The PDK used here is ASAP7 with modified .lib files: the timing, capacitance and power values were changed, while the .lef, .gds and wire RC files are unchanged. All results below are for the modified .lib, and differ from what the original PDK gives.

### src/rtl/moving_average2_pkg.sv
// Shared defaults and state encoding for the moving-sum inverse (sample recovery) block.
package moving_average2_pkg;

  localparam int DW_DEF  = 8;
  localparam int WIN_DEF = 4;
  localparam int SW_DEF  = DW_DEF + $clog2(WIN_DEF);

  typedef enum logic {
    RUN   = 1'b0,
    FAULT = 1'b1
  } state_t;

endpackage

### src/rtl/moving_average2_delay_line.sv
// WIN-deep shift register holding recovered samples; dout is the sample from WIN accepts ago.
module moving_average2_delay_line
  import moving_average2_pkg::*;
#(
  parameter int DW  = DW_DEF,
  parameter int WIN = WIN_DEF
) (
  input  logic                 clk,
  input  logic                 rst_n,
  input  logic                 en,
  input  logic                 clr,
  input  logic signed [DW-1:0] din,
  output logic signed [DW-1:0] dout
);

  logic signed [DW-1:0] taps [WIN];

  always_ff @(posedge clk or negedge rst_n) begin
    if (!rst_n) begin
      for (int i = 0; i < WIN; i++) taps[i] <= '0;
    end else if (clr) begin
      for (int i = 0; i < WIN; i++) taps[i] <= '0;
    end else if (en) begin
      taps[0] <= din;
      for (int i = 1; i < WIN; i++) taps[i] <= taps[i-1];
    end
  end

  assign dout = taps[WIN-1];

endmodule

### src/rtl/moving_average2_inverse.sv
// Recovers x[n] from a WIN-sample moving sum: x[n] = s[n] - s[n-1] + x[n-WIN], saturated to DW bits.
module moving_average2_inverse
  import moving_average2_pkg::*;
#(
  parameter  int DW  = DW_DEF,
  parameter  int WIN = WIN_DEF,
  localparam int SW  = DW + $clog2(WIN)
) (
  input  logic                 system1000,
  input  logic                 system1000_rstn,
  input  logic signed [SW-1:0] sum_i,
  input  logic                 in_valid,
  output logic                 in_ready,
  input  logic                 clr,
  output logic signed [DW-1:0] sample_o,
  output logic                 out_valid,
  input  logic                 out_ready,
  output logic                 err_o
);

  // True when the SW+2-bit difference does not fit in DW signed bits.
  function automatic logic x_ovf(input logic signed [SW+1:0] v);
    return !((&v[SW+1:DW-1]) || !(|v[SW+1:DW-1]));
  endfunction

  function automatic logic signed [DW-1:0] x_sat(input logic signed [SW+1:0] v);
    if (!x_ovf(v))  return v[DW-1:0];
    else if (v[SW+1]) return {1'b1, {(DW-1){1'b0}}};
    else            return {1'b0, {(DW-1){1'b1}}};
  endfunction

  state_t               state_q, state_d;
  logic signed [SW-1:0] s_prev_p1;
  logic signed [DW-1:0] sample_p1;
  logic                 vld_p1;
  logic signed [DW-1:0] hist_out;
  logic signed [SW+1:0] sum_ext, prev_ext, hist_ext, x_full_p0;
  logic signed [DW-1:0] x_sat_p0;
  logic                 ovf_p0;
  logic                 accept;

  assign in_ready = !vld_p1 || out_ready;
  assign accept   = in_valid && in_ready && !clr;

  // Stage p0: combinational recovery from the current sum and stored history.
  assign sum_ext   = {{2{sum_i[SW-1]}}, sum_i};
  assign prev_ext  = {{2{s_prev_p1[SW-1]}}, s_prev_p1};
  assign hist_ext  = {{(SW+2-DW){hist_out[DW-1]}}, hist_out};
  assign x_full_p0 = sum_ext - prev_ext + hist_ext;
  assign x_sat_p0  = x_sat(x_full_p0);
  assign ovf_p0    = x_ovf(x_full_p0);

  moving_average2_delay_line #(
    .DW  (DW),
    .WIN (WIN)
  ) u_hist (
    .clk   (system1000),
    .rst_n (system1000_rstn),
    .en    (accept),
    .clr   (clr),
    .din   (x_sat_p0),
    .dout  (hist_out)
  );

  always_comb begin
    state_d = state_q;
    if (clr)                 state_d = RUN;
    else if (accept && ovf_p0) state_d = FAULT;
  end

  always_ff @(posedge system1000 or negedge system1000_rstn) begin
    if (!system1000_rstn) state_q <= RUN;
    else                  state_q <= state_d;
  end

  // Stage p1: output register and previous-sum register.
  always_ff @(posedge system1000 or negedge system1000_rstn) begin
    if (!system1000_rstn) begin
      vld_p1    <= 1'b0;
      sample_p1 <= '0;
      s_prev_p1 <= '0;
    end else if (clr) begin
      vld_p1    <= 1'b0;
      s_prev_p1 <= '0;
    end else if (accept) begin
      vld_p1    <= 1'b1;
      sample_p1 <= x_sat_p0;
      s_prev_p1 <= sum_i;
    end else if (out_ready) begin
      vld_p1    <= 1'b0;
    end
  end

  assign sample_o  = sample_p1;
  assign out_valid = vld_p1;
  assign err_o     = (state_q == FAULT);

endmodule

### config.mk
export PLATFORM = asap7
export DESIGN_NAME = moving_average2_inverse
export DESIGN_NICKNAME = d
export VERILOG_FILES = /design/src/rtl/moving_average2_pkg.sv /design/src/rtl/moving_average2_delay_line.sv /design/src/rtl/moving_average2_inverse.sv
export SDC_FILE = /design/constraint.sdc
export NUM_CORES = 1
export LEC_CHECK = 0
export BUFFER_PORTS_ARGS = -buffer_cell BUFx2_ASAP7_75t_R
export CELL_PAD_IN_SITES_DETAIL_PLACEMENT = 1
export CELL_PAD_IN_SITES_GLOBAL_PLACEMENT = 2
export CORE_UTILIZATION = 41
export CORNER = TC
export DETAILED_ROUTE_END_ITERATION = 8
export GPL_ROUTABILITY_DRIVEN = 0
export PLACE_DENSITY = 0.88
export RECOVER_POWER = 100
export SLEW_MARGIN = 10
export SYNTH_ARGS = -nofsm -noshare
export SYNTH_HDL_FRONTEND = slang
export SYNTH_HIERARCHICAL = 1
export SYNTH_MINIMUM_KEEP_SIZE = 0
export SYNTH_SLANG_ARGS = --single-unit
export TC_NLDM_LIB_FILES = /design/modified/asap7sc7p5t_AO_RVT_TT_nldm_211120.lib /design/modified/asap7sc7p5t_INVBUF_RVT_TT_nldm_220122.lib /design/modified/asap7sc7p5t_OA_RVT_TT_nldm_211120.lib /design/modified/asap7sc7p5t_SIMPLE_RVT_TT_nldm_211120.lib /design/modified/asap7sc7p5t_SEQ_RVT_TT_nldm_220123.lib
### constraint.sdc
# times in ps, capacitances in fF
create_clock -name system1000 -period 516 [get_ports system1000]
set_input_delay 103.2 -clock system1000 [delete_from_list [all_inputs] [get_ports system1000]]
set_output_delay 103.2 -clock system1000 [all_outputs]
set_load 1 [all_outputs]
### asap7_excerpts/config.mk
# From asap7/config.mk (excerpt)
# A value set with ?= is a default, which the design's own settings replace.
export DONT_USE_CELLS          = *x1p*_ASAP7* *xp*_ASAP7*
export DONT_USE_CELLS          += SDF* ICG*
export PLACE_DENSITY ?= 0.60
export MIN_ROUTING_LAYER       ?= M2
export MIN_CLK_ROUTING_LAYER   ?= M4
export MAX_ROUTING_LAYER       ?= M7
### asap7_excerpts/tech.lef
# From asap7/lef/asap7_tech_1x_201209.lef (excerpt)
LAYER M2
  TYPE ROUTING ;
  DIRECTION HORIZONTAL ;
  WIDTH 0.018 ;
  PITCH 0.045 0.036 ;
END M2
LAYER M3
  TYPE ROUTING ;
  DIRECTION VERTICAL ;
  PITCH 0.036 ;
  WIDTH 0.018 ;
END M3
LAYER M4
  TYPE ROUTING ;
  DIRECTION HORIZONTAL ;
  PITCH 0.048 ;
  WIDTH 0.024 ;
END M4
LAYER M5
  TYPE ROUTING ;
  DIRECTION VERTICAL ;
  PITCH 0.048 ;
  WIDTH 0.024 ;
END M5
LAYER M6
  TYPE ROUTING ;
  DIRECTION HORIZONTAL ;
  PITCH 0.064 ;
  WIDTH 0.032 ;
END M6
LAYER M7
  TYPE ROUTING ;
  DIRECTION VERTICAL ;
  PITCH 0.064 ;
  WIDTH 0.032 ;
  TYPE ROUTING ;
  DIRECTION VERTICAL ;
END M7
# From asap7/lef/asap7sc7p5t_28_R_1x_220121a.lef (excerpt)
SITE asap7sc7p5t
  CLASS CORE ;
  SIZE 0.054 BY 0.270 ;
END asap7sc7p5t
### asap7_excerpts/setRC.tcl
# From asap7/setRC.tcl (excerpt)
# Resistance in kohm and capacitance in fF, per um of wire. Final timing uses extracted values instead.
set_layer_rc -layer M2 -resistance 4.62311E-02 -capacitance 1.84542E-01
set_layer_rc -layer M3 -resistance 3.63251E-02 -capacitance 1.53955E-01
set_layer_rc -layer M4 -resistance 2.03083E-02 -capacitance 1.89434E-01
set_layer_rc -layer M5 -resistance 1.93005E-02 -capacitance 1.71593E-01
set_layer_rc -layer M6 -resistance 1.18619E-02 -capacitance 1.76146E-01
set_layer_rc -layer M7 -resistance 1.25311E-02 -capacitance 1.47030E-01
set_wire_rc -signal -resistance 3.23151E-02 -capacitance 1.73323E-01
set_wire_rc -clock -resistance 5.13971E-02 -capacitance 1.44549E-01
### asap7_excerpts/modified/cells.lib
/* Modified .lib (not the original ASAP7 values) */
/* An excerpt, not the whole library; the values are the modified ones that the flow read. It holds,
   for a selection of cell families, the type with the most instances after synthesis (run 1). Some
   cells of the worst setup path after synthesis (run 1) are included. Some of that path's arcs have
   their delay table, with only the index points near the path's slews and loads. Of an arc's
   conditions, only those that set its delay on the path are kept. The other tables are samples, cut
   to their first index points. All files have the units and conditions of the first. Other cells,
   attributes and tables are omitted. */
/* /design/modified/asap7sc7p5t_AO_RVT_TT_nldm_211120.lib (modified) */
library (asap7sc7p5t_AO_RVT_TT_nldm_211120) {
  delay_model : table_lookup;
  capacitive_load_unit (1,ff);
  leakage_power_unit : "1pW";
  time_unit : "1ps";
  voltage_unit : "1V";
  nom_voltage : 0.7;
  lu_table_template (delay_template_7x7_x1) {
    variable_1 : input_net_transition;
    variable_2 : total_output_net_capacitance;
  }
  cell (AO21x1_ASAP7_75t_R) {
    area : 0.08748;
    leakage_power () {
      value : 225.679;
    }
    pin (Y) {
      direction : output;
      function : "(A1 * A2) + (B)";
      timing () {
        related_pin : "A1";
        timing_sense : positive_unate;
        timing_type : combinational;
        cell_rise (delay_template_7x7_x1) {
          index_1 ("5, 10");
          index_2 ("1.44, 2.88");
          values ( \
            "21.3394, 27.7014", \
            "22.523, 28.8792" \
          );
        }
      }
    }
    pin (A1) {
      direction : input;
      capacitance : 0.522663;
      rise_capacitance : 0.522663;
      fall_capacitance : 0.51463;
    }
    pin (A2) {
      direction : input;
      capacitance : 0.535819;
      rise_capacitance : 0.535819;
      fall_capacitance : 0.535433;
    }
    pin (B) {
      direction : input;
      capacitance : 0.536493;
      rise_capacitance : 0.530639;
      fall_capacitance : 0.536493;
    }
  }
}
/* /design/modified/asap7sc7p5t_INVBUF_RVT_TT_nldm_220122.lib (modified) */
library (asap7sc7p5t_INVBUF_RVT_TT_nldm_211120) {
  lu_table_template (delay_template_7x7_x1) {
    variable_1 : input_net_transition;
    variable_2 : total_output_net_capacitance;
  }
  cell (BUFx2_ASAP7_75t_R) {
    area : 0.0729;
    leakage_power () {
      value : 197.818;
    }
    pin (Y) {
      direction : output;
      function : "A";
      timing () {
        related_pin : "A";
        timing_sense : positive_unate;
        timing_type : combinational;
        cell_rise (delay_template_7x7_x1) {
          index_1 ("5, 10");
          index_2 ("1.44, 2.88, 5.76");
          values ( \
            "13.5399, 16.1908, 20.9678", \
            "14.9612, 17.5564, 22.4209" \
          );
        }
      }
    }
    pin (A) {
      direction : input;
      capacitance : 0.528936;
      rise_capacitance : 0.528936;
      fall_capacitance : 0.528888;
    }
  }
  cell (INVx1_ASAP7_75t_R) {
    area : 0.04374;
    leakage_power () {
      value : 87.4815;
    }
    pin (Y) {
      direction : output;
      function : "!A";
      timing () {
        related_pin : "A";
        timing_sense : negative_unate;
        timing_type : combinational;
        cell_rise (delay_template_7x7_x1) {
          index_1 ("5, 10");
          index_2 ("1.44, 2.88");
          values ( \
            "6.19999, 9.81256", \
            "7.31802, 10.9071" \
          );
        }
      }
    }
    pin (A) {
      direction : input;
      capacitance : 0.706718;
      rise_capacitance : 0.706718;
      fall_capacitance : 0.706398;
    }
  }
}
/* /design/modified/asap7sc7p5t_OA_RVT_TT_nldm_211120.lib (modified) */
library (asap7sc7p5t_OA_RVT_TT_nldm_211120) {
  lu_table_template (delay_template_7x7_x1) {
    variable_1 : input_net_transition;
    variable_2 : total_output_net_capacitance;
  }
  power_lut_template (power_template_7x7_x1) {
    variable_1 : input_transition_time;
    variable_2 : total_output_net_capacitance;
  }
  cell (OA211x2_ASAP7_75t_R) {
    area : 0.11664;
    leakage_power () {
      value : 185.382;
    }
    pin (Y) {
      direction : output;
      function : "(A1 * B * C) + (A2 * B * C)";
      internal_power () {
        related_pin : "C";
        when : "(!A1 * A2 * B)";
        rise_power (power_template_7x7_x1) {
          index_1 ("5, 10");
          index_2 ("1.44, 2.88");
          values ( \
            "0.169679, 0.175253", \
            "0.167902, 0.173601" \
          );
        }
      }
    }
    pin (A1) {
      direction : input;
      capacitance : 0.551544;
      rise_capacitance : 0.545929;
      fall_capacitance : 0.551544;
    }
    pin (A2) {
      direction : input;
      capacitance : 0.584106;
      rise_capacitance : 0.583816;
      fall_capacitance : 0.584106;
    }
    pin (B) {
      direction : input;
      capacitance : 0.445008;
      rise_capacitance : 0.445008;
      fall_capacitance : 0.43793;
    }
    pin (C) {
      direction : input;
      capacitance : 0.457033;
      rise_capacitance : 0.457033;
      fall_capacitance : 0.447317;
    }
  }
  cell (OA21x2_ASAP7_75t_R) {
    area : 0.10206;
    pin (Y) {
      direction : output;
      function : "(A1 * B) + (A2 * B)";
      timing () {
        related_pin : "A1";
        timing_sense : positive_unate;
        timing_type : combinational;
        cell_rise (delay_template_7x7_x1) {
          index_1 ("5, 10");
          index_2 ("1.44, 2.88, 5.76");
          values ( \
            "21.4556, 25.207, 31.718", \
            "23.0026, 26.7514, 33.2544" \
          );
        }
      }
    }
    pin (A1) {
      direction : input;
      capacitance : 0.626793;
      rise_capacitance : 0.618274;
      fall_capacitance : 0.626793;
    }
    pin (A2) {
      direction : input;
      capacitance : 0.660927;
      rise_capacitance : 0.659834;
      fall_capacitance : 0.660927;
    }
    pin (B) {
      direction : input;
      capacitance : 0.647099;
      rise_capacitance : 0.647099;
      fall_capacitance : 0.638575;
    }
  }
}
/* /design/modified/asap7sc7p5t_SIMPLE_RVT_TT_nldm_211120.lib (modified) */
library (asap7sc7p5t_SIMPLE_RVT_TT_nldm_211120) {
  lu_table_template (delay_template_7x7_x1) {
    variable_1 : input_net_transition;
    variable_2 : total_output_net_capacitance;
  }
  power_lut_template (power_template_7x7_x1) {
    variable_1 : input_transition_time;
    variable_2 : total_output_net_capacitance;
  }
  cell (AND2x2_ASAP7_75t_R) {
    area : 0.08748;
    leakage_power () {
      value : 133.31;
    }
    pin (Y) {
      direction : output;
      function : "(A * B)";
      timing () {
        related_pin : "B";
        timing_sense : positive_unate;
        timing_type : combinational;
        cell_rise (delay_template_7x7_x1) {
          index_1 ("10, 20, 40");
          index_2 ("1.44, 2.88");
          values ( \
            "12.6252, 14.7884", \
            "14.4541, 16.6013", \
            "17.5114, 19.7111" \
          );
        }
      }
    }
    pin (A) {
      direction : input;
      capacitance : 0.488159;
      rise_capacitance : 0.488159;
      fall_capacitance : 0.474804;
    }
    pin (B) {
      direction : input;
      capacitance : 0.531585;
      rise_capacitance : 0.531285;
      fall_capacitance : 0.531585;
    }
  }
  cell (FAx1_ASAP7_75t_R) {
    area : 0.20412;
    leakage_power () {
      value : 364.965;
    }
    pin (CON) {
      direction : output;
      function : "(!A * !B) + (!A * !CI) + (!B * !CI)";
    }
    pin (SN) {
      direction : output;
      function : "(A * B * !CI) + (A * !B * CI) + (!A * B * CI) + (!A * !B * !CI)";
      timing () {
        related_pin : "A";
        timing_sense : non_unate;
        timing_type : combinational;
        cell_fall (delay_template_7x7_x1) {
          index_1 ("10, 20, 40");
          index_2 ("1.44, 2.88");
          values ( \
            "30.1948, 45.5971", \
            "31.8302, 47.2567", \
            "34.7906, 50.3003" \
          );
        }
      }
    }
    pin (A) {
      direction : input;
      capacitance : 1.91831;
      rise_capacitance : 1.91445;
      fall_capacitance : 1.91831;
    }
    pin (B) {
      direction : input;
      capacitance : 2.09655;
      rise_capacitance : 2.09565;
      fall_capacitance : 2.09655;
    }
    pin (CI) {
      direction : input;
      capacitance : 1.56918;
      rise_capacitance : 1.56692;
      fall_capacitance : 1.56918;
    }
  }
  cell (NAND2x1_ASAP7_75t_R) {
    area : 0.08748;
    leakage_power () {
      value : 151.451;
    }
    pin (Y) {
      direction : output;
      function : "(!A) + (!B)";
      timing () {
        related_pin : "A";
        timing_sense : negative_unate;
        timing_type : combinational;
        cell_rise (delay_template_7x7_x1) {
          index_1 ("5, 10");
          index_2 ("0.72, 1.44, 2.88");
          values ( \
            "9.85825, 12.6742, 18.1667", \
            "11.4879, 14.3963, 19.8704" \
          );
        }
      }
      internal_power () {
        related_pin : "B";
        rise_power (power_template_7x7_x1) {
          index_1 ("5, 10, 20");
          index_2 ("0.72, 1.44");
          values ( \
            "0.135726, 0.141126", \
            "0.130387, 0.134617", \
            "0.125105, 0.128323" \
          );
        }
      }
    }
    pin (A) {
      direction : input;
      capacitance : 0.970379;
      rise_capacitance : 0.970379;
      fall_capacitance : 0.934892;
    }
    pin (B) {
      direction : input;
      capacitance : 0.970524;
      rise_capacitance : 0.969066;
      fall_capacitance : 0.970524;
    }
  }
  cell (NOR2x1_ASAP7_75t_R) {
    area : 0.08748;
    leakage_power () {
      value : 153.457;
    }
    pin (Y) {
      direction : output;
      function : "(!A * !B)";
      timing () {
        related_pin : "A";
        timing_sense : negative_unate;
        timing_type : combinational;
        cell_rise (delay_template_7x7_x1) {
          index_1 ("5, 10");
          index_2 ("0.72, 1.44");
          values ( \
            "8.26157, 10.759", \
            "9.60001, 12.1172" \
          );
        }
      }
    }
    pin (A) {
      direction : input;
      capacitance : 1.13154;
      rise_capacitance : 1.08903;
      fall_capacitance : 1.13154;
    }
    pin (B) {
      direction : input;
      capacitance : 1.14941;
      rise_capacitance : 1.14941;
      fall_capacitance : 1.14662;
    }
  }
  cell (OR2x2_ASAP7_75t_R) {
    area : 0.08748;
    leakage_power () {
      value : 294.365;
    }
    pin (Y) {
      direction : output;
      function : "(A) + (B)";
      timing () {
        related_pin : "A";
        timing_sense : positive_unate;
        timing_type : combinational;
        cell_rise (delay_template_7x7_x1) {
          index_1 ("20, 40");
          index_2 ("2.88, 5.76");
          values ( \
            "26.7086, 32.6835", \
            "32.5933, 38.5786" \
          );
        }
      }
    }
    pin (A) {
      direction : input;
      capacitance : 0.450978;
      rise_capacitance : 0.440958;
      fall_capacitance : 0.450978;
    }
    pin (B) {
      direction : input;
      capacitance : 0.46348;
      rise_capacitance : 0.46348;
      fall_capacitance : 0.462408;
    }
  }
  cell (TIEHIx1_ASAP7_75t_R) {
    area : 0.04374;
    leakage_power () {
      value : 1.33279;
    }
    pin (H) {
      direction : output;
      function : "1";
    }
  }
  cell (XNOR2x2_ASAP7_75t_R) {
    area : 0.16038;
    pin (Y) {
      direction : output;
      function : "(A * B) + (!A * !B)";
      timing () {
        related_pin : "A";
        timing_sense : negative_unate;
        timing_type : combinational;
        when : "!B";
        cell_fall (delay_template_7x7_x1) {
          index_1 ("10, 20");
          index_2 ("1.44, 2.88");
          values ( \
            "37.9134, 41.7986", \
            "41.2369, 45.1057" \
          );
        }
      }
    }
    pin (A) {
      direction : input;
      capacitance : 1.16719;
      rise_capacitance : 1.16207;
      fall_capacitance : 1.16719;
    }
    pin (B) {
      direction : input;
      capacitance : 1.12842;
      rise_capacitance : 1.12842;
      fall_capacitance : 1.00292;
    }
  }
  cell (XOR2x2_ASAP7_75t_R) {
    area : 0.16038;
    leakage_power () {
      value : 258.439;
    }
    pin (Y) {
      direction : output;
      function : "(A * !B) + (!A * B)";
    }
    pin (A) {
      direction : input;
      capacitance : 1.105;
      rise_capacitance : 1.00698;
      fall_capacitance : 1.105;
    }
    pin (B) {
      direction : input;
      capacitance : 1.16644;
      rise_capacitance : 1.16644;
      fall_capacitance : 1.1572;
    }
  }
}
/* /design/modified/asap7sc7p5t_SEQ_RVT_TT_nldm_220123.lib (modified) */
library (asap7sc7p5t_SEQ_RVT_TT_nldm_220123) {
  lu_table_template (delay_template_7x7) {
    variable_1 : input_net_transition;
    variable_2 : total_output_net_capacitance;
  }
  power_lut_template (passive_power_template_7x1) {
    variable_1 : input_transition_time;
  }
  cell (DFFASRHQNx1_ASAP7_75t_R) {
    area : 0.37908;
    leakage_power () {
      value : 525.17;
    }
    pin (QN) {
      direction : output;
      function : "IQN";
      timing () {
        related_pin : "CLK";
        timing_sense : non_unate;
        timing_type : rising_edge;
        cell_rise (delay_template_7x7) {
          index_1 ("5, 10");
          index_2 ("0.72, 1.44");
          values ( \
            "47.1831, 51.9548", \
            "48.7698, 53.54" \
          );
        }
      }
    }
    pin (CLK) {
      direction : input;
      capacitance : 0.393464;
      rise_capacitance : 0.393464;
      fall_capacitance : 0.391932;
      internal_power () {
        when : "(!D * !RESETN * !SETN * !QN)";
        rise_power (passive_power_template_7x1) {
          index_1 ("5, 10, 20");
          values ( \
            "0.210941, 0.208645, 0.20479" \
          );
        }
      }
    }
    pin (D) {
      direction : input;
      capacitance : 0.477427;
      rise_capacitance : 0.477427;
      fall_capacitance : 0.474942;
    }
    pin (RESETN) {
      direction : input;
      capacitance : 0.628821;
      rise_capacitance : 0.628821;
      fall_capacitance : 0.626725;
    }
    pin (SETN) {
      direction : input;
      capacitance : 0.917532;
      rise_capacitance : 0.915654;
      fall_capacitance : 0.917532;
    }
    ff (IQN,IQNN) {
      clear : "!SETN";
      clocked_on : "CLK";
      next_state : "!D";
      preset : "!RESETN";
    }
  }
}
# results with the modified .lib
* Use of the excerpt's cells after synthesis (run 1)
Cells by type:
- INVx1 | number 61, area 2.668 um^2
- DFFASRHQNx1 | number 52, area 19.712 um^2
- OA211x2 | number 39, area 4.549 um^2
- NAND2x1 | number 34, area 2.974 um^2
- AND2x2 | number 24, area 2.100 um^2
- BUFx2 | number 22, area 1.604 um^2
- AO21x1 | number 14, area 1.225 um^2
- OA21x2 | number 13, area 1.327 um^2
- NOR2x1 | number 13, area 1.137 um^2
- FAx1 | number 9, area 1.837 um^2
- XOR2x2 | number 9, area 1.443 um^2
- XNOR2x2 | number 7, area 1.123 um^2
- OR2x2 | number 7, area 0.612 um^2
- TIEHIx1 | number 2, area 0.087 um^2
- other types (23) | number 58, area 7.611 um^2
- all cells | number 364, area 50.009 um^2

* Slew, load and delay along the worst setup path after synthesis (run 1)
Ideal clock, no wire load.
Start of the path: path kind input port to flip-flop, input arrival 103.2 ps
Arcs:
- INVx1 | pins A->Y, edges fall->rise, input transition 0.0 ps, output load 1.91 fF, arc delay 6.3 ps, arrival at the output 109.5 ps
- FAx1 | pins A->SN, edges rise->fall, input transition 11.7 ps, output load 2.83 fF, arc delay 45.4 ps, arrival at the output 154.9 ps
- XOR2x2 | pins A->Y, edges fall->rise, input transition 35.4 ps, output load 4.47 fF, arc delay 51.8 ps, arrival at the output 206.7 ps
- AND2x2 | pins B->Y, edges rise->rise, input transition 27.8 ps, output load 0.52 fF, arc delay 14.3 ps, arrival at the output 221.0 ps
- AO21x1 | pins A1->Y, edges rise->rise, input transition 5.0 ps, output load 1.94 fF, arc delay 23.6 ps, arrival at the output 244.5 ps
- OR2x2 | pins A->Y, edges rise->rise, input transition 22.4 ps, output load 3.19 fF, arc delay 28.1 ps, arrival at the output 272.6 ps
- XNOR2x2 | pins A->Y, edges rise->fall, input transition 18.1 ps, output load 1.37 fF, arc delay 40.4 ps, arrival at the output 313.0 ps
- AOI211x1 | pins B->Y, edges fall->rise, input transition 12.6 ps, output load 1.19 fF, arc delay 18.7 ps, arrival at the output 331.7 ps
- AOI221x1 | pins B1->Y, edges rise->fall, input transition 27.6 ps, output load 6.86 fF, arc delay 59.0 ps, arrival at the output 390.8 ps
- AOI21x1 | pins B->Y, edges fall->rise, input transition 102.6 ps, output load 1.05 fF, arc delay 31.6 ps, arrival at the output 422.3 ps
- AND2x2 | pins B->Y, edges rise->rise, input transition 37.2 ps, output load 0.62 fF, arc delay 15.8 ps, arrival at the output 438.2 ps
- OA21x2 | pins A1->Y, edges rise->rise, input transition 5.5 ps, output load 0.48 fF, arc delay 19.1 ps, arrival at the output 457.3 ps
At the end point: arrival time 457.3 ps, required time 498.7 ps, slack 41.4 ps

# results with the modified .lib
==> flow_summary.json, run 1 <==
{
  "timing_max_transition_violations_final": 73,
  "synth_comb_area_leader": "compound AO/OA/AOI/OAI gates",
  "row_count": 40,
  "fillers": 782,
  "synth-simple-area-share": 0.173,
  "wl_m3_um": 434,
  "drive_above_1_share": 0.358,
  "synth_fa_ha_area_frac": 0.0525,
  "status": "finished, violations left",
  "cp-end-kind": "flop",
  "share_seq_of_total_power": 0.286,
  "pwr-share-clk": 0.169,
  "wl_m2_um": 398,
  "placed_area_um2": 54.2,
  "critPathLaunchType": "flop",
  "core_area_um2": 119,
  "min_path_type": "flop to flop",
  "max-vdd-ir-drop_v": 0.00283,
  "track_usage": 0.0692,
  "final_cell_mix": "INVx1 (61), DFFASRHQNx1 (52), TIEHIx1 (52)",
  "hold-worst-slack_ps": 65.8,
  "violations": "capacitance limit, slew limit",
  "powerDensity_mw_per_mm2": 5910,
  "cts_tree": "built",
  "finalCriticalPeriod_ps": 488,
  "ant_nets": 0,
  "wl_m4_um": 60,
  "drt_iter0_drc": 91,
  "antennaDiodeCount": 0,
  "num-nets-final": 447,
  "instances_no_fill": 504,
  "avgSynthCellArea_um2": 0.137,
  "grt_pass1_wl_mm": 1.51,
  "initial_core_util": 0.420,
  "die-width_um": 13.0,
  "cts_hold_buf": 0,
  "routed_wl_um": 910,
  "cts_setup_buffers": 0,
  "critical-path-max-stage-delay_ps": 63,
  "path_class": "flop to flop",
  "total_power_mw": 0.325,
  "area_growth_pct": 9.80,
  "setup-tns-final_ps": 0,
  "synth.distinct_cells": 37,
  "dpl_worst_slack_ps": 0.824,
  "dp.cells": 496,
  "synth_warnings": 33,
  "setup_violations": 0,
  "combPwrFrac": 0.546,
  "post_cts_resized": 0,
  "skew_ps": 3.87,
  "p_switching_mw": 0.141,
  "worstPathMaxFanout": 10,
  "grt_max_degree": 73,
  "htree_levels": 2,
  "ys_seq_area_frac": 0.394,
  "syn_inst": 364,
  "crit_path_cell_trace": "INVx1 -> INVx1 -> FAx1 -> XOR2x2 -> AND2x2 -> AO21x1 -> OA211x2 -> OR3x1 -> XNOR2x1 -> AO22x1 -> BUFx2 -> NOR2x1 -> AO21x1 -> AND2x2 -> OA21x2",
  "leakage_nw": 51.2,
  "synth_xor_area_frac": 0.0653,
  "final_util": 0.462,
  "rsz0062_at_grt": "false",
  "cts_buffers": 5,
  "cp_num_buf_inv": 3,
  "dpl.hpwl_um": 661,
  "wl_per_cell_um": 1.81,
  "first_pass_iters": 3,
  "drc": 0,
  "syn-cell-area_um2": 50.0,
  "critPathArrivalTime_ps": 520,
  "path_delay_family": "compound AO/OA/AOI/OAI gates",
  "max-cap-violations": 1,
  "switching_share": 0.434,
  "die_y_um": 13.0,
  "finalInstanceArea_um2": 54.9,
  "dieArea_um2": 170,
  "clock-sinks": 52,
  "slew_headroom": -0.205,
  "clk_latency_ps": 47,
  "worst_slack_ps": 28.3,
  "path_clk_slew_ps": 22,
  "cts_root_buf": "BUFx4",
  "via_count": 3213,
  "io_pins": 26,
  "intPower_mw": 0.184,
  "layout.cells.most_common": "INVx1",
  "port_buffers": 25,
  "crit_required_ps": 548,
  "fmax_mhz": 2050,
  "final_hold_viol_count": 0,
  "grt_pass1_vias": 3125,
  "crit_path_top_delay_cell": "FAx1",
  "synth_seq_cells": 52,
  "routed_via_density": 6.38,
  "synth_compound_area_frac": 0.211,
  "grt_overflow": 0,
  "tightest_slew_ps": 386,
  "fin_crit_sh": 0.945,
  "cts_buffer_depth": 2
}
sequential cells by signal, summed over array words and instances, names as in the netlist:
| name | flops |
|---|---|
| err_o | 1 |
| u_hist/dout | 8 |
| u_hist/taps | 24 |
| sample_o | 8 |
| s_prev_p1 | 10 |
| out_valid | 1 |
power by group through the flow:
stage               registers [mW]  logic [mW]  clock network, mW
floorplan                   0.0934       0.153                  0
global placement            0.0946       0.176                  0
detailed placement          0.0946       0.178                  0
CTS                         0.0927       0.178             0.0558
global route                0.0935       0.188             0.0594
finish                      0.0927       0.177             0.0548
cells in the mapped netlist:
master | count | area (µm²)
AND2x2 | 24 | 2.10
AND3x1 | 7 | 0.612
AND4x1 | 1 | 0.102
AO21x1 | 14 | 1.22
AO21x2 | 6 | 0.612
AO22x1 | 1 | 0.131
AO22x2 | 1 | 0.146
AO31x2 | 2 | 0.467
AO32x1 | 1 | 0.117
AOI211x1 | 1 | 0.175
AOI21x1 | 8 | 0.933
AOI221x1 | 2 | 0.408
BUFx12f | 2 | 0.525
BUFx2 | 22 | 1.60
BUFx3 | 1 | 0.0875
BUFx4f | 1 | 0.117
BUFx6f | 1 | 0.146
DFFASRHQNx1 | 52 | 19.7
FAx1 | 9 | 1.84
INVx1 | 61 | 2.67
MAJx2 | 6 | 0.787
NAND2x1 | 34 | 2.97
NOR2x1 | 13 | 1.14
NOR3x1 | 1 | 0.160
OA211x2 | 39 | 4.55
OA21x2 | 13 | 1.33
OA31x2 | 1 | 0.219
OAI21x1 | 2 | 0.233
OR2x2 | 7 | 0.612
OR2x6 | 1 | 0.175
OR3x1 | 5 | 0.437
OR4x1 | 2 | 0.204
OR5x1 | 1 | 0.117
TIEHIx1 | 2 | 0.0875
XNOR2x1 | 4 | 0.700
XNOR2x2 | 7 | 1.12
XOR2x2 | 9 | 1.44
cells by family (layout without fill, tap and decap cells):
| group | Yosys count | count (layout) |
|---|---|---|
| AO/OA/AOI/OAI | 91 | 91 |
| buffers and inverters | 88 | 98 |
| XOR/XNOR | 20 | 20 |
| other | 2 | 52 |
| flip-flops | 52 | 52 |
| adder cells (fa/ha/maj) | 15 | 15 |
| AND/OR/NAND/NOR | 96 | 96 |
cell type report:
class                           instances  area [µm²]  area share
Clock buffer                            5       0.510     0.00929
Clock inverter                          3       0.219     0.00398
Inverter                               61        2.67      0.0486
Multi-Input combinational cell        222        25.0       0.456
Sequential cell                        52        19.7       0.359
Tap cell                               80        2.33      0.0425
Tie cell                               52        2.27      0.0414
Timing Repair Buffer                   29        2.14      0.0390
worst register-to-register path: cells and delay by family, from the launching register on:
family / cells / stage delay [ps]
buffers and inverters: 3 / 67
xor gates and xnor gates: 2 / 79
DFF: 1 / 53
adders and majority gates: 1 / 64
AOI/OAI and AO/OA: 5 / 133
and+or+nand+nor: 4 / 76
worst paths after layout:
path / slack [ps] / from / to / cells past startpoint
setup reg to reg: 28 / u_hist/dout[7] / u_hist/taps[27] / 15
min in group asynchronous: 82 / system1000_rstn / u_hist/taps[10] / 1
setup / recovery: 28 / u_hist/dout[7] / u_hist/taps[27] / 15
hold / removal: 66 / sample_o[3] / sample_o[3] / 1
hold reg to reg: 66 / sample_o[3] / sample_o[3] / 1
max in group asynchronous: 396 / system1000_rstn / u_hist/taps[31] / 1
layer usage:
layer | up-vias | share of wire | track usage
M7 | - | 0 | 0
M6 | 0 | 0 | 0
M5 | 0 | 0.018 | 0.0175
M4 | 15 | 0.066 | 0.0150
M3 | 118 | 0.48 | 0.134
M2 | 1866 | 0.44 | 0.173
M1 | 1214 | - | -
Note: power is estimated with default switching activity, not from simulation.
==> run 2, diff against run 1 <==
--- a/config.mk
+++ b/config.mk
@@ -12,7 +12,7 @@
 export CORNER = TC
 export DETAILED_ROUTE_END_ITERATION = 8
 export GPL_ROUTABILITY_DRIVEN = 0
-export PLACE_DENSITY = 0.88
+export PLACE_DENSITY = 0.77
 export RECOVER_POWER = 100
 export SLEW_MARGIN = 10
 export SYNTH_ARGS = -nofsm -noshare
==> constraint.sdc (replaced) <==
# times in ps, capacitances in fF
create_clock -name system1000 -period 475 [get_ports system1000]
set_input_delay 95 -clock system1000 [delete_from_list [all_inputs] [get_ports system1000]]
set_output_delay 95 -clock system1000 [all_outputs]
set_load 1 [all_outputs]
# results with the modified .lib
==> flow_summary.json, run 2 (synthesis results as in run 1) <==
{
  "routed_wl_um": 925,
  "grt_pass1_vias": 3110,
  "min_path_type": "input pin to flop",
  "combPwrFrac": 0.543,
  "htree_levels": 2,
  "crit_required_ps": 505,
  "share_seq_of_total_power": 0.281,
  "total_power_mw": 0.358,
  "num-nets-final": 454,
  "row_count": 40,
  "critPathLaunchType": "flop",
  "cts_hold_buf": 0,
  "p_switching_mw": 0.153,
  "dpl_worst_slack_ps": -8.81,
  "pwr-share-clk": 0.176,
  "path_delay_family": "compound AO/OA/AOI/OAI gates",
  "max-cap-violations": 0,
  "drc": 0,
  "intPower_mw": 0.205,
  "switching_share": 0.427,
  "cts_buffer_depth": 2,
  "wl_per_cell_um": 1.81,
  "busiest_layer": "M2",
  "use_m2": 0.173,
  "cts_root_buf": "BUFx4",
  "cts_setup_buffers": 0,
  "final_util": 0.468,
  "finalCriticalPeriod_ps": 441,
  "fmax_mhz": 2270,
  "cts_buffers": 5,
  "grt_max_degree": 53,
  "fin_crit_sh": 0.929,
  "dpl.hpwl_um": 694,
  "grt_util_m4": 0.0202,
  "drt_iter0_drc": 56,
  "hold-worst-slack_ps": 59.6,
  "ant_nets": 0,
  "timing_max_transition_violations_final": 0,
  "leakage_nw": 52.8,
  "via_count": 3220,
  "final_hold_viol_count": 0,
  "worstPathMaxFanout": 10,
  "tightest_slew_ps": 180,
  "gr-usage-m3": 0.143,
  "routed_via_density": 6.30,
  "placed_area_um2": 55.0,
  "reg.largest.list": "u_hist/taps: 24 flops, s_prev_p1: 10 flops",
  "clock-sinks": 52,
  "powerDensity_mw_per_mm2": 6440,
  "antennaDiodeCount": 0,
  "critPathArrivalTime_ps": 472,
  "grt_pass1_wl_mm": 1.54,
  "track_usage": 0.0714,
  "slew_headroom": 0.438,
  "drive_above_1_share": 0.369,
  "grt_overflow": 0,
  "initial_core_util": 0.420,
  "final_cell_mix": "INVx1 (61), DFFASRHQNx1 (52), TIEHIx1 (52)",
  "largest_reg_flops": 24,
  "max-vdd-ir-drop_v": 0.00274,
  "path_class": "flop to flop",
  "rsz0062_at_grt": "false",
  "first_pass_iters": 4,
  "finalInstanceArea_um2": 55.7,
  "crit_path_cell_trace": "INVx1 -> INVx1 -> FAx1 -> XOR2x2 -> AND2x2 -> AO21x1 -> OA211x2 -> OR3x1 -> XNOR2x1 -> AO22x1 -> BUFx6f -> NOR2x1 -> AO21x1 -> AND2x2 -> OA21x2",
  "largest-register": "u_hist/taps",
  "critical-path-max-stage-delay_ps": 57,
  "path_clk_slew_ps": 23,
  "worst_slack_ps": 33.5,
  "die_y_um": 13.0,
  "dieArea_um2": 170,
  "crit_path_top_delay_cell": "FAx1",
  "core_area_um2": 119,
  "layout.cells.most_common": "INVx1",
  "status": "complete, no violations",
  "io_pins": 26,
  "post_cts_resized": 0,
  "cts_tree": "built",
  "skew_ps": 3.73,
  "cp-end-kind": "flop",
  "setup_violations": 0,
  "area_growth_pct": 11.3,
  "die-width_um": 13.0,
  "clk_latency_ps": 47,
  "port_buffers": 25,
  "cp_num_buf_inv": 3
}
## run 2: cell types whose count changed in the layout (fill, tap and decap cells not counted)
cell | previous run | this run
BUFx2 | 27 | 29
BUFx3 | 2 | 6
BUFx6f | 0 | 2
INVx2 | 1 | 0
INVx4 | 1 | 0
INVx5 | 0 | 1
## run 2: worst reg2reg max path: cells and delay by family, from the launching register on
kind	cells	stage delay (ps)
simple gates	4	71
fa+ha+maj	1	58
compound gates	5	134
xor+xnor	2	68
buf+inv	3	41
flops	1	54
## run 2: power groups by stage
stage	combinational [mW]	sequential [mW]	clock (mW)
6_report	0.194	0.101	0.0633
5_1_grt	0.208	0.102	0.0693
4_1_cts	0.198	0.101	0.0650
3_5_place_dp	0.198	0.103	0
3_3_place_gp	0.196	0.103	0
2_1_floorplan	0.166	0.102	0
## run 2: cell type report
class,count,area (µm²)
clock buffer,6,0.656
timing repair buffer,36,2.78
fill,790,63.3
clock inverter,2,0.175
tap,80,2.33
tie,52,2.27
sequential,52,19.7
inverter,61,2.67
multi-input combinational,222,25.0
## run 2: final timing paths
path	depth (start not counted)	end	startpoint	slack, ps
max in group asynchronous	1	u_hist/taps[23]	system1000_rstn	358
max	15	u_hist/taps[27]	u_hist/dout[7]	34
min reg2reg	1	sample_o[3]	sample_o[3]	62
min in group asynchronous	1	u_hist/taps[12]	system1000_rstn	70
min	2	out_valid	clr	60
max reg2reg	15	u_hist/taps[27]	u_hist/dout[7]	34
## run 2: per-layer routing
layer	vias to the layer above	wire length, µm
M7	-	0
M3	118	447
M2	1860	406
M5	0	12
M1	1228	-
M4	14	60
M6	0	0
## run 2: stage by stage
| step | TNS [ps] | std cells |
|---|---|---|
| floorplan | 0 | 414 |
| global placement | -1.10 | 503 |
| global route | 0 | 511 |
| finish | 0 | 511 |
| detailed placement | -18.5 | 503 |
| CTS | 0 | 511 |
==> run 3, diff against run 2 <==
--- a/config.mk
+++ b/config.mk
@@ -8,16 +8,14 @@
 export BUFFER_PORTS_ARGS = -buffer_cell BUFx2_ASAP7_75t_R
 export CELL_PAD_IN_SITES_DETAIL_PLACEMENT = 1
 export CELL_PAD_IN_SITES_GLOBAL_PLACEMENT = 2
-export CORE_UTILIZATION = 41
+export CORE_UTILIZATION = 42
 export CORNER = TC
 export DETAILED_ROUTE_END_ITERATION = 8
-export GPL_ROUTABILITY_DRIVEN = 0
-export PLACE_DENSITY = 0.77
+export PLACE_DENSITY = 0.79
 export RECOVER_POWER = 100
+export REMOVE_ABC_BUFFERS = 1
 export SLEW_MARGIN = 10
 export SYNTH_ARGS = -nofsm -noshare
 export SYNTH_HDL_FRONTEND = slang
-export SYNTH_HIERARCHICAL = 1
-export SYNTH_MINIMUM_KEEP_SIZE = 0
 export SYNTH_SLANG_ARGS = --single-unit
 export TC_NLDM_LIB_FILES = /design/modified/asap7sc7p5t_AO_RVT_TT_nldm_211120.lib /design/modified/asap7sc7p5t_INVBUF_RVT_TT_nldm_220122.lib /design/modified/asap7sc7p5t_OA_RVT_TT_nldm_211120.lib /design/modified/asap7sc7p5t_SIMPLE_RVT_TT_nldm_211120.lib /design/modified/asap7sc7p5t_SEQ_RVT_TT_nldm_220123.lib
# results with the modified .lib
==> flow_summary.json, run 3 <==
{
  "status": "complete, no violations",
  "yosysMostFrequentCell": "DFFASRHQNx1",
  "cts_tree": "built",
  "setup-tns-final_ps": 0,
  "tightest_slew_ps": 164,
  "rr_worst_depth": 11,
  "r2r-end": "u_hist.taps[25]",
  "leakage_nw": 52.8,
  "post_cts_resized": 0,
  "grt_pass1_wl_mm": 1.62,
  "htree_levels": 2,
  "path_class": "flop to flop",
  "grt_overflow": 0,
  "rsz0062_at_grt": "false",
  "fin_crit_sh": 0.950,
  "clk_latency_ps": 46,
  "area_growth_pct": 13.5,
  "die-width_um": 12.8,
  "syn-cell-area_um2": 49.3,
  "final_cell_mix": "DFFASRHQNx1 (52), TIEHIx1 (52), INVx1 (49)",
  "grt_pass1_vias": 3225,
  "dieArea_um2": 165,
  "first_pass_iters": 3,
  "hold_depth": 2,
  "core_area_um2": 114,
  "synth_top_area_frac": 0.400,
  "yosysTopAreaCell": "DFFASRHQNx1",
  "powerDensity_mw_per_mm2": 6830,
  "drc": 0,
  "timing_max_transition_violations_final": 0,
  "wl_per_cell_um": 2.00,
  "wl_m4_um": 48,
  "async_flop_share": 1.00,
  "gp_congestion": 0.545,
  "ant_nets": 0,
  "routed_wl_mm": 1.00,
  "row_count": 39,
  "max-cap-violations": 0,
  "avgSynthCellArea_um2": 0.140,
  "worstPathMaxFanout": 12,
  "hold_start": "u_hist.taps[25]",
  "cts_setup_buffers": 0,
  "dp.cells": 495,
  "instances_no_fill": 503,
  "io_pins": 26,
  "r2r-start": "u_hist.dout[7]",
  "dpl.hpwl_um": 727,
  "largest_reg_flops": 24,
  "cts_hold_buf": 0,
  "reg.largest.list": "u_hist.taps: 24 flops, s_prev_p1: 10 flops",
  "worstHoldEndpoint": "u_hist.taps[25]",
  "port_buffers": 25,
  "wl_m3_um": 544,
  "r2r_slack_ps": 24,
  "synth_seq_cells": 52,
  "path_clk_slew_ps": 23,
  "fmax_mhz": 2220,
  "grt_max_degree": 53,
  "final_util": 0.492,
  "initial_core_util": 0.433,
  "track_usage": 0.0770,
  "cts_buffers": 5,
  "synth_warnings": 1,
  "yosys-top-cells-count": "DFFASRHQNx1 (52), INVx1 (49), OA211x2 (45), NAND2x1 (40)",
  "antennaDiodeCount": 0,
  "synth-main-ff-cell": "DFFASRHQNx1",
  "critPathArrivalTime_ps": 482,
  "max-vdd-ir-drop_v": 0.00243,
  "top_layer_used": "M5",
  "num-nets-final": 448,
  "skew_ps": 3.07,
  "dpl_worst_slack_ps": 0.693,
  "synthTopCellsByArea": "DFFASRHQNx1 (40%), OA211x2 (11%), NAND2x1 (7.1%)",
  "ys_seq_area_frac": 0.400,
  "cts_root_buf": "BUFx4",
  "final_hold_viol_count": 0,
  "cp-end-kind": "flop",
  "routed_via_density": 6.73,
  "slew_headroom": 0.487,
  "clock-sinks": 52,
  "worst_slack_ps": 23.6,
  "finalCriticalPeriod_ps": 451,
  "synth.distinct_cells": 40,
  "syn_inst": 352,
  "cts_buffer_depth": 2,
  "largest-register": "u_hist.taps",
  "critPathLaunchType": "flop",
  "via_count": 3385,
  "min_path_type": "flop to flop",
  "drt_iter0_drc": 54,
  "drive_above_1_share": 0.320,
  "crit_required_ps": 506,
  "setup_violations": 0,
  "die_y_um": 12.8,
  "total_power_mw": 0.382,
  "wl_m2_um": 396
}
-- run 3: cell types whose count changed after synthesis, sizes merged, moves of 7 or more --
cell   before  now
AND2       24   10
OR3         5   18
INV        61   49
OA21       13    4
AOI21       8    1
-- run 3: kinds of logic (layout without fill, tap and decap cells) --
logic type / after synthesis / after routing / synth area share
AO/OA/AOI/OAI: 89 / 89 / 0.207
XOR/XNOR: 16 / 16 / 0.0527
adder cells (fa/ha/maj): 15 / 15 / 0.0533
buffers and inverters: 70 / 92 / 0.0761
flip-flops: 52 / 52 / 0.400
other: 1 / 52 / 0.000888
AND/OR/NAND/NOR: 109 / 109 / 0.210
-- run 3: worst max-delay path by stage --
stage,start,end,slack [ps],depth (start not counted)
floorplan,sum_i[7],sample_o[0],19,11
global placement,sum_i[1],sample_o[1],2,11
detailed placement,sum_i[1],u_hist.taps[30],0.7,12
CTS,u_hist.dout[7],u_hist.taps[25],31,11
global route,u_hist.dout[7],u_hist.taps[28],7,11
finish,u_hist.dout[7],u_hist.taps[25],24,11
-- run 3: area by class of cell --
| cell class | count | area, µm² |
|---|---|---|
| clock buffer | 7 | 1.09 |
| clock inverter | 1 | 0.0875 |
| fill | 761 | 57.8 |
| inverter | 49 | 2.14 |
| multi-input combinational | 229 | 25.7 |
| sequential | 52 | 19.7 |
| tap | 78 | 2.27 |
| tie | 52 | 2.27 |
| timing repair buffer | 35 | 2.65 |
-- run 3: per-layer routing --
layer  up-vias  track usage
M1        1269            -
M2        1949        0.174
M3         152        0.167
M4          15       0.0158
M5           0       0.0153
M6           0            0
M7           -            0
-- run 3: report_power, final --
| part | switching [mW] | total, mW | internal, mW |
|---|---|---|---|
| registers | 0.0116 | 0.110 | 0.0983 |
| logic | 0.106 | 0.195 | 0.0898 |
| clock network | 0.0409 | 0.0768 | 0.0359 |
-- run 3: critical path, cell delays in order, from the launching register on --
cell	delay [ps]
DFFASRHQNx1	84
FAx1	62
XOR2x2	54
AND3x1	26
NAND3x1	12
OR4x1	37
AND5x1	17
OR3x1	27
OA22x2	40
BUFx2	29
NAND3x1	24
AND4x1	21
-- run 3: metrics by stage --
step	hold slack [ps]	instance area, µm²
3_3_place_gp	63.2	54.9
5_1_grt	62.4	55.9
3_5_place_dp	62.7	54.9
2_1_floorplan	60.3	49.9
6_report	62.3	55.9
4_1_cts	62.4	56.0
